===== src/rtl/uart_rx_fifo.sv =====
// uart_rx_fifo: DEPTH-entry circular byte FIFO between the UART receiver and the CPU-facing peripheral.
// Latency: a byte is readable one cycle after its in_ready rising edge; rd_data/rd_valid follow rd_en by one cycle.
// Backpressure: none toward the receiver; a byte arriving while full is dropped and flagged in sticky overrun.
module uart_rx_fifo #(
    parameter int DEPTH  = 16,
    parameter int THRESH = 8
) (
    input  logic                   clk,
    input  logic                   rst_n,
    input  logic [7:0]             in_data,
    input  logic                   in_ready,
    input  logic                   rd_en,
    input  logic                   flush,
    input  logic                   clr_ovr,
    output logic [7:0]             rd_data,
    output logic                   rd_valid,
    output logic [$clog2(DEPTH):0] count,
    output logic                   empty,
    output logic                   full,
    output logic                   thresh,
    output logic                   overrun
);
    localparam int AW = $clog2(DEPTH);
    localparam int CW = AW + 1;

    logic [7:0]    r_mem [DEPTH];
    logic [AW-1:0] r_wp;
    logic [AW-1:0] r_rp;
    logic [CW-1:0] r_count;
    logic          r_in_ready_d;
    logic [7:0]    r_rd_data;
    logic          r_rd_valid;
    logic          r_overrun;

    logic w_wr_req;
    logic w_empty;
    logic w_full;
    logic w_rd_acc;
    logic w_wr_acc;
    logic w_drop;

    // in_ready_d resets high so a level already high at reset release is not taken as a new byte.
    assign w_wr_req = in_ready & ~r_in_ready_d;
    assign w_empty  = (r_count == '0);
    assign w_full   = (r_count == CW'(DEPTH));

    // Flush overrides everything; a full FIFO still accepts a write when a read frees a slot in the same cycle.
    assign w_rd_acc = rd_en & ~w_empty & ~flush;
    assign w_wr_acc = w_wr_req & (~w_full | w_rd_acc) & ~flush;
    assign w_drop   = w_wr_req & w_full & ~w_rd_acc & ~flush;

    // Storage array: written on accepted writes only, never reset.
    always_ff @(posedge clk) begin
        if (w_wr_acc) begin
            r_mem[r_wp] <= in_data;
        end
    end

    // Pointers, occupancy, read data register and status flags.
    always_ff @(posedge clk or negedge rst_n) begin
        if (!rst_n) begin
            r_wp         <= '0;
            r_rp         <= '0;
            r_count      <= '0;
            r_in_ready_d <= 1'b1;
            r_rd_data    <= 8'h00;
            r_rd_valid   <= 1'b0;
            r_overrun    <= 1'b0;
        end else begin
            r_in_ready_d <= in_ready;
            r_rd_valid   <= w_rd_acc;
            if (flush) begin
                r_wp      <= '0;
                r_rp      <= '0;
                r_count   <= '0;
                r_overrun <= 1'b0;
            end else begin
                if (w_rd_acc) begin
                    r_rd_data <= r_mem[r_rp];
                    r_rp      <= r_rp + AW'(1);
                end
                if (w_wr_acc) begin
                    r_wp <= r_wp + AW'(1);
                end
                if (w_wr_acc && !w_rd_acc) begin
                    r_count <= r_count + CW'(1);
                end else if (w_rd_acc && !w_wr_acc) begin
                    r_count <= r_count - CW'(1);
                end
                // A drop in the same cycle as clr_ovr keeps the flag set.
                if (w_drop) begin
                    r_overrun <= 1'b1;
                end else if (clr_ovr) begin
                    r_overrun <= 1'b0;
                end
            end
        end
    end

    assign rd_data  = r_rd_data;
    assign rd_valid = r_rd_valid;
    assign count    = r_count;
    assign empty    = w_empty;
    assign full     = w_full;
    assign thresh   = (r_count >= CW'(THRESH));
    assign overrun  = r_overrun;

endmodule


===== config.mk =====
export PLATFORM = ihp-sg13g2
export DESIGN_NAME = uart_rx_fifo
export DESIGN_NICKNAME = d
export VERILOG_FILES = /design/src/rtl/uart_rx_fifo.sv
export SDC_FILE = /design/constraint.sdc
export NUM_CORES = 1
export LEC_CHECK = 0
export ABC_AREA = 1
export BUFFER_PORTS_ARGS = -buffer_cell sg13g2_buf_2
export CAP_MARGIN = 20
export CORE_ASPECT_RATIO = 0.9
export CORE_MARGIN = 30
export CORE_UTILIZATION = 40
export DETAILED_ROUTE_END_ITERATION = 8
export PLACE_DENSITY = 0.7
export SYNTH_ARGS = -nofsm -noshare
export SYNTH_HDL_FRONTEND = slang
export SYNTH_SLANG_ARGS = --single-unit

===== constraint.sdc =====
create_clock -name clk -period 3.3 [get_ports clk]
set_input_delay 0.33 -clock clk [delete_from_list [all_inputs] [get_ports clk]]
set_output_delay 0.33 -clock clk [all_outputs]
set_load 0.005 [all_outputs]

==> out/metrics.yaml, run 1 <==
run_status:
  outcome: "complete, but fails checks"
  failed_checks: "fanout limit"
floorplan:
  die_h_um: 233
  rows: 45
  core_um2: 32600
  die_w_um: 252
  dieArea_um2: 58700
  taps: 0
  ios: 32
  start_util_pct: 40.8
clocking:
  ctsHoldBuffers: 0
  clockRootBuffer: "buf_8"
  clk_pin_slew_ns: 0.02
  clk_latency_ns: 0.37
  htree_levels: 5
  cts_resized: 0
  cts_tree: "done"
  cts_buffers: 49
  cts_setup_buffers: 0
  clockBufferDepth: 3
  cts_sinks: 152
sta:
  period_needed_ns: 1.90
  setup_viol: 0
  clock_skew_ns: 0.00706
  fmax_mhz: 527
  fin_hold_ws_ns: 0.0850
  period_share_pct: 57.5
  max_slew.worst_pin.slew_ns: 0.340
  finalMaxSlewViolations: 0
  drv_fanout: 1
  timing.final.hold_violations: 0
  rsz0062_at_grt: "no"
  setup_tns_ns: 0
  slew_headroom_pct: 86.4
  fin_ws_ns: 1.40
logic_synthesis:
  syn_avg_cell_area_um2: 16.2
  synth-seq-area-share_pct: 56.1
  synth-seq-cells: 152
  yosys_warnings: 1
  synth_cells: 822
  synth_cell_type_count: 30
  netlist_area_um2: 13300
  netlist.top_cell.by_area: "dfrbpq_1"
  synth_most_common_cell: "o21ai_1"
  synth_common_cells: "o21ai_1, nand2_1, dfrbpq_1"
  yosysTopAreaCellShare_pct: 56.1
  synthFlopType: "dfrbpq_1"
  synth_area_leaders: "dfrbpq_1, o21ai_1, nand2_1"
cells_and_area:
  finalInstanceArea_um2: 15900
  num_antenna_cells: 0
  fill_cells: 1873
  drive_gt1_share_pct: 10.3
  layout.nets: 1063
  area_delta_synth_final_pct: 19.7
setup_path:
  critPathKind: "flip-flop to flip-flop"
  cp-start-kind: "flip-flop"
  worstSetupEndpointType: "flip-flop"
  reg2reg_depth: 9
  worstPathArrival_ns: 2.13
  worstPathRequired_ns: 3.54
  r2r-end: "count[2]"
  timing.rr.start: "count[2]"
  crit_fanout: 8
  r2r_slack_ns: 1.40
routing:
  ant_nets: 0
  metal4_length_um: 994
  viasPerCell: 5.91
  wl_metal2_mm: 12.8
  wirelength_mm: 27.3
  wl_per_cell_um: 25.9
  drt_first_pass_iters: 4
  drc: 0
  initialDrtViolationCount: 397
  vias: 6237
  metal3RoutedLength_mm: 13.5
min_path:
  min_path_cells: 2
  hp-start: "in_ready"
  holdPathEnd: "r_in_ready_d"
  min_path_type: "primary input to flip-flop"
power_and_ir_drop:
  seq_power_share_pct: 49.3
  p_sw_share_pct: 21.5
  peakVddDrop_mv: 10.3
  comb_power_share_pct: 13.4
  power.density_nw_per_um2: 353
  clock_power_share_pct: 37.3
  leakagePower_nw: 1130
  p_int_mw: 4.41
  switchingPower_mw: 1.20
grt:
  grt_pass1_vias: 6231
  grt_pass1_wl_mm: 42.3
  grt_max_degree: 17
  grt_usage_pct: 6.19
  grt_overflow: 0
  antenna_found_initial: 0
placed_design:
  placed_area_um2: 14300
  place_hpwl_mm: 20.5
  routabilityCongestion: 0.511
  port-buffer-count: 31
  dpl_worst_slack_ns: 1.37
run:
  cap_viol_max_count: 0
cell type report:
class                      count  area, µm²  share of cell area [%]
timing repair buffer         113        876                    5.51
clock buffer                  49       1500                    9.47
tie                          128        929                    5.85
multi-input combinational    549       4760                    30.0
sequential                   152       7450                    46.9
clock inverter                 8       43.5                   0.274
inverter                      56        330                    2.08
metal layers:
metal   GRT usage (%)  part of all wire [%]  up-vias
Metal5              0                 0.044        -
Metal4              0                   3.6        2
Metal3           11.0                    49      167
Metal2           14.1                    47     2876
Metal1              -                     -     3192
logic make-up (layout without fill, tap and decap cells):
family | Yosys count | count (layout) | share of synthesized area, %
other cells | 1 | 128 | 0.0547
compound gates | 241 | 241 | 16.9
buf+inv | 120 | 226 | 8.01
simple gates | 306 | 306 | 18.8
xor+xnor | 2 | 2 | 0.219
flops | 152 | 152 | 56.1
sequential cells by signal, summed over array words and instances (netlist names):
signal,cells
r_mem,128
rd_data,8
count,5
r_rp,4
r_wp,4
overrun,1
r_in_ready_d,1
rd_valid,1
worst max path at each step:
stage                  start        to  slack [ns]
floorplan              flush  count[4]        1.90
global placement       flush  count[3]        1.43
detailed placement     flush  count[2]        1.37
CTS                 count[2]  count[2]        1.37
global route        count[2]  count[2]        1.15
finish              count[2]  count[2]        1.40
cells in the final DEF (no fill, tap or decap), types with 31 or more instances in the layout:
master and instances:
buf_2 31, nand2_1 158, o21ai_1 187, buf_8 33
a21oi_1 36, tiehi 128, buf_1 82, dfrbpq_1 152
inv_1 56, nor2_1 36
through the flow:
| step | utilization [%] | cells | total power [mW] |
|---|---|---|---|
| finish | 48.8 | 1055 | 5.61 |
| detailed placement | 44.0 | 998 | 3.53 |
| floorplan | - | 949 | 3.26 |
| CTS | 48.8 | 1055 | 5.61 |
| global route | 48.8 | 1055 | 5.81 |
| global placement | 44.0 | 998 | 3.53 |
critical path, cell delays in order, from the launching register on:
cell and delay [ns]:
dfrbpq_1 0.22, nor2_2 0.08, nand3_1 0.15, nand3_1 0.10, buf_1 0.21, nand3_1 0.36
o21ai_1 0.28, and2_2 0.21, o21ai_1 0.06, o21ai_1 0.10
power by group through the flow:
stage	Sequential, mW	Combinational (mW)	Clock, mW
6_report	2.77	0.751	2.09
5_1_grt	2.78	0.836	2.19
4_1_cts	2.77	0.747	2.10
3_5_place_dp	2.79	0.742	0
3_3_place_gp	2.78	0.744	0
2_1_floorplan	2.75	0.504	0
(Power assumes the default switching activity.)
==> run 2, diff against run 1 <==
==> constraint.sdc (replaced) <==
create_clock -name clk -period 2 [get_ports clk]
set_input_delay 0.2 -clock clk [delete_from_list [all_inputs] [get_ports clk]]
set_output_delay 0.2 -clock clk [all_outputs]
set_load 0.005 [all_outputs]
==> out/metrics.yaml, run 2 (synthesized netlist as in run 1, its figures left out) <==
run_status:
  outcome: "complete, but fails checks"
  failed_checks: "fanout limit"
routing:
  wirelength_mm: 26.9  # -1.8%
  ant_nets: 0  # unchanged
  drt_first_pass_iters: 4  # unchanged
  vias: 6184  # -0.85%
  initialDrtViolationCount: 245  # -38%
  drc: 0  # unchanged
  wl_per_cell_um: 25.2  # -2.8%
  viasPerCell: 5.80  # -1.9%
clocking:
  clockRootBuffer: "buf_8"
  cts_buffers: 49  # unchanged
  clk_pin_slew_ns: 0.03  # about the same
  htree_levels: 5  # unchanged
  clk_latency_ns: 0.37  # about the same
  cts_setup_buffers: 0  # unchanged
  cts_sinks: 152  # unchanged
  cts_tree: "done"
  clockBufferDepth: 3  # unchanged
cells_and_area:
  drive_gt1_share_pct: 10.9  # +0.55 points
  seq_area_um2: 7450  # unchanged
  num_antenna_cells: 0  # unchanged
  fin_util_pct: 49.3  # +0.47 points
  largest_reg_flops: 128  # unchanged
  layout.nets: 1074  # +1.0%
  area_delta_synth_final_pct: 20.8
  top_register: "r_mem"
  mostFrequentLayoutCell: "o21ai_1"
  multi_input_area_um2: 4760  # unchanged
  fill_cells: 1894  # +1.1%
  final_cell_mix: "o21ai_1, nand2_1, dfrbpq_1, tiehi, buf_1"
sta:
  clock_skew_ns: 0.00871  # +0.00165 ns
  timing.final.hold_violations: 0  # unchanged
  setup_tns_ns: 0  # unchanged
  slew_headroom_pct: 84.1  # -2.4 points
  period_needed_ns: 1.70  # -0.196 ns
  setup_viol: 0  # unchanged
  fin_ws_ns: 0.297  # -1.10 ns
  finalMaxSlewViolations: 0  # unchanged
  fmax_mhz: 587  # +12%
  period_share_pct: 85.1  # +28 points
  rsz0062_at_grt: "no"
  max_slew.worst_pin.slew_ns: 0.400  # +0.0593 ns
  drv_fanout: 1  # unchanged
  fin_hold_ws_ns: 0.0404  # -0.0446 ns
grt:
  grt_overflow: 0  # unchanged
  grt_usage_pct: 6.12  # -0.071 points
  grt_max_degree: 17  # unchanged
  grt_pass1_wl_mm: 41.7  # -1.4%
  grt_pass1_vias: 6308  # +1.2%
  antenna_found_initial: 0  # unchanged
setup_path:
  crit_fanout: 8  # unchanged
  timing.rr.start: "count[2]"
  r2r-end: "r_mem[10][6]"
  r2r_slack_ns: 0.30  # -1.10 ns
  worstPathArrival_ns: 1.93  # -0.20 ns
  worstPathRequired_ns: 2.23  # -1.31 ns
  cp-start-kind: "flip-flop"
  reg2reg_depth: 10  # +1
  worstSetupEndpointType: "flip-flop"
  critPathKind: "flip-flop to flip-flop"
placed_design:
  dpl_worst_slack_ns: 0.314  # -1.06 ns
  port-buffer-count: 31  # unchanged
  place_hpwl_mm: 20.4  # -0.53%
  routabilityCongestion: 0.512  # about the same
power_and_ir_drop:
  peakVddDrop_mv: 7.60  # -26%
  power.density_nw_per_um2: 579  # +64%
  leakagePower_nw: 1120  # -1.2%
floorplan:
  taps: 0  # unchanged
  rows: 45  # unchanged
  core_um2: 32600  # unchanged
  die_h_um: 233  # unchanged
  start_util_pct: 40.8  # unchanged
  dieArea_um2: 58700  # unchanged
  die_w_um: 252  # unchanged
  ios: 32  # unchanged
min_path:
  hp-start: "rd_en"
  min_path_cells: 3  # +1
  min_path_type: "primary input to flip-flop"
  holdPathEnd: "r_rp[2]"
run:
  cap_viol_max_count: 0  # unchanged
==> run 2: repair_timing <==
| action | 4_1_cts | 5_1_grt |
|---|---|---|
| gates resized for setup | 0 | 0 |
| hold endpoints to repair | 8 | 0 |
| hold buffers | 5 | 0 |
==> run 2: final cells by class <==
type	instances	share of cell area (%)
inverters	56	2.06
clock buffers	49	9.37
clock inverters	8	0.271
multi-input cells	549	29.7
tie cells	128	5.79
repair buffers	124	6.42
flip-flops and latches	152	46.4
==> run 2: worst max-delay path by stage <==
| stage | from | endpoint | cells after the start |
|---|---|---|---|
| global route | count[2] | r_mem[9][6] | 11 |
| CTS | count[2] | r_mem[5][2] | 10 |
| global placement | flush | r_mem[9][3] | 10 |
| floorplan | count[2] | count[4] | 14 |
| finish | count[2] | r_mem[10][6] | 10 |
| detailed placement | flush | r_mem[5][2] | 10 |
==> run 2: through the flow <==
stage,cells,power [mW],area (µm²)
floorplan,949,5.38,14200
global placement,1004,5.83,14400
detailed placement,1004,5.85,14400
CTS,1066,9.29,16000
global route,1066,9.60,16000
finish,1066,9.28,16000
==> run 2: critical path, cell delays in order, from the launching register on <==
cell and delay (ns):
dfrbpq_1 0.23, nor2_2 0.06, nand3_1 0.07, nand3_1 0.21, nand2_2 0.07, nand2_2 0.07
inv_2 0.06, buf_1 0.16, nand3_1 0.29, buf_1 0.22, o21ai_1 0.12
==> run 2: metal layers <==
metal | global-route usage [%] | routed length [µm] | vias up
Metal4 | 0.00733 | 684 | 4
Metal3 | 11.0 | 13200 | 129
Metal5 | 0 | 30 | -
Metal1 | - | - | 3213
Metal2 | 13.8 | 13000 | 2838
==> run 2: power breakdown <==
group          total [mW]  switching (mW)  internal (mW)
clock network        3.44            1.06           2.38
logic                1.29           0.808          0.477
registers            4.56           0.121           4.44
total                9.28            1.99           7.29
==> run 3, diff against run 2 <==
--- a/config.mk
+++ b/config.mk
@@ -5,7 +5,7 @@
 export SDC_FILE = /design/constraint.sdc
 export NUM_CORES = 1
 export LEC_CHECK = 0
-export ABC_AREA = 1
+export ABC_AREA = 0
 export BUFFER_PORTS_ARGS = -buffer_cell sg13g2_buf_2
 export CAP_MARGIN = 20
 export CORE_ASPECT_RATIO = 0.9
==> out/metrics.yaml, run 3 <==
logic_synthesis:
  synthFlopType: "dfrbpq_1"
  yosysTopAreaCellShare_pct: 57.2  # +1.1 points
  netlist_area_um2: 13000  # -1.9%
  synth-seq-cells: 152  # unchanged
  netlist.top_cell.by_area: "dfrbpq_1"
  synth-seq-area-share_pct: 57.2  # +1.1 points
  synth_cells: 487  # -41%
  syn_avg_cell_area_um2: 26.8  # +66%
  synth_common_cells: "dfrbpq_1, mux2_1, mux4_1"
  synth_area_leaders: "dfrbpq_1, mux2_1, mux4_1"
  synth_cell_type_count: 32  # +6.7%
  yosys_warnings: 1  # unchanged
  synth_most_common_cell: "dfrbpq_1"
cells_and_area:
  top_register: "r_mem"
  mostFrequentLayoutCell: "dfrbpq_1"
  seq_area_um2: 7450  # unchanged
  area_delta_synth_final_pct: 20.4
  fill_cells: 1721  # -9.1%
  multi_input_area_um2: 4980  # +4.6%
  largest_reg_flops: 128  # unchanged
  num_antenna_cells: 0  # unchanged
  drive_gt1_share_pct: 14.0  # +3.1 points
  layout.nets: 708  # -34%
  final_cell_mix: "dfrbpq_1, mux2_1, tiehi, mux4_1, buf_1"
placed_design:
  port-buffer-count: 31  # unchanged
  routabilityCongestion: 0.475  # -7.2%
  place_hpwl_mm: 16.7  # -18%
run_status:
  failed_checks: "fanout limit"
  outcome: "complete, but fails checks"
floorplan:
  rows: 45  # unchanged
  die_w_um: 250  # -0.72%
  start_util_pct: 40.4  # -0.36 points
  ios: 32  # unchanged
  core_um2: 32300  # -1.0%
  die_h_um: 231  # -0.70%
  taps: 0  # unchanged
  dieArea_um2: 57900  # -1.4%
grt:
  grt_usage_pct: 5.40  # -0.72 points
  antenna_found_initial: 0  # unchanged
  grt_pass1_wl_mm: 35.4  # -15%
  grt_pass1_vias: 4817  # -24%
  grt_max_degree: 17  # unchanged
  grt_overflow: 0  # unchanged
sta:
  finalMaxSlewViolations: 0  # unchanged
  fmax_mhz: 585  # -0.31%
  period_needed_ns: 1.71  # +0.00531 ns
  timing.final.hold_violations: 0  # unchanged
  clock_skew_ns: 0.00420  # -0.00451 ns
  setup_tns_ns: 0  # unchanged
  slew_headroom_pct: 68.2  # -16 points
  rsz0062_at_grt: "no"
  drv_fanout: 1  # unchanged
  max_slew.worst_pin.slew_ns: 0.799  # +0.399 ns
  period_share_pct: 85.4  # +0.27 points
  setup_viol: 0  # unchanged
routing:
  vias: 4325  # -30%
  metal4_length_um: 272  # -60%
  ant_nets: 0  # unchanged
  drc: 0  # unchanged
  wirelength_mm: 23.5  # -12%
  viasPerCell: 6.18  # +6.5%
  drt_first_pass_iters: 4  # unchanged
  wl_metal2_mm: 11.9  # -8.6%
  metal3RoutedLength_mm: 11.3  # -14%
  wl_per_cell_um: 33.6  # +33%
  initialDrtViolationCount: 156  # -36%
run:
  cap_viol_max_count: 0  # unchanged
setup_path:
  crit_fanout: 8  # unchanged
  cp-start-kind: "primary input"
  critPathKind: "primary input to flip-flop"
  worstPathArrival_ns: 1.96  # +0.03 ns
  worstPathRequired_ns: 2.25  # +0.02 ns
  worstSetupEndpointType: "flip-flop"
clocking:
  clk_latency_ns: 0.37  # about the same
  htree_levels: 5  # unchanged
  clk_pin_slew_ns: 0.03  # about the same
  cts_setup_buffers: 0  # unchanged
  cts_sinks: 152  # unchanged
  cts_buffers: 49  # unchanged
  clockBufferDepth: 3  # unchanged
  cts_tree: "done"
  clockRootBuffer: "buf_8"
power_and_ir_drop:
  peakVddDrop_mv: 10.9  # +44%
  leakagePower_nw: 1150  # +2.7%
  power.density_nw_per_um2: 566  # -2.2%
  totalPowerFinal_mw: 8.87  # -4.4%
min_path:
  min_path_type: "primary input to flip-flop"
[run 3: cell types whose count changed in the layout (fill, tap and decap cells not counted), moves of 25 or more]
cell and change:
mux2_1 +141, mux4_1 +40, a21oi_1 -31, buf_1 -42, o21ai_1 -180, inv_1 -40, nand2_1 -142, nand3_1 -25
[run 3: path summary, 6_finish.rpt]
check | startpoint | to | slack (ns) | depth (start not counted)
worst max-delay path | flush | r_mem[13][3] | 0.29 | 6
worst min-delay path | in_data[3] | r_mem[0][3] | 0.03 | 2
worst max register to register | count[4] | r_mem[13][3] | 0.39 | 4
worst min register to register | overrun | overrun | 0.30 | 2
max in group asynchronous | rst_n | r_rp[3] | 1.37 | 3
min in group asynchronous | rst_n | rd_data[7] | 0.05 | 1
[run 3: repair_timing]
action / CTS / global route
gates resized for setup: 0 / 0
endpoints found under the setup margin: 0 / 0
hold endpoints to repair: 3 / 0
hold buffers: 2 / 0
[run 3: logic make-up after synthesis]
| logic type | synth area share [%] |
|---|---|
| compound gates | 1.04 |
| xor+xnor | 1.00 |
| other cells | 0.0557 |
| flops | 57.2 |
| buf+inv | 4.55 |
| simple gates | 4.86 |
| mux | 31.3 |
[run 3: layout make-up]
class	count	area share [%]
Timing Repair Buffer	83	4.67
Inverter	8	0.278
Tie cell	128	5.92
Multi-Input combinational cell	272	31.8
Clock inverter	8	0.278
Sequential cell	152	47.5
Clock buffer	49	9.59
[run 3: where the power goes]
group	total [mW]	switching [mW]	internal, mW
clock	3.43	1.05	2.38
combinational	0.896	0.392	0.505
sequential	4.55	0.135	4.41
total	8.87	1.58	7.30
[run 3: worst max-delay path, cell delays in order]
cell and delay [ns]:
dlygate4sd3_1 0.36, buf_2 0.10, nand3b_1 0.16, a21oi_2 0.17, nand4_1 0.70, mux2_1 0.27
[run 3: metrics by stage]
step	setup WS (ns)	hold slack [ns]	util, %	area [µm²]	instances
floorplan	0.772	0.251	-	14000	614
global placement	0.400	0.293	43.7	14100	641
detailed placement	0.342	0.292	43.7	14100	641
CTS	0.335	0.00552	48.6	15700	700
global route	0.231	0.000762	48.6	15700	700
finish	0.292	0.0310	48.6	15700	700
[run 3: routing by layer]
layer	part of all wire (%)	up-vias	global-route usage, %
Metal3	48	57	9.75
Metal5	0.094	-	0
Metal2	51	2051	12.0
Metal1	-	2215	-
Metal4	1.2	2	0
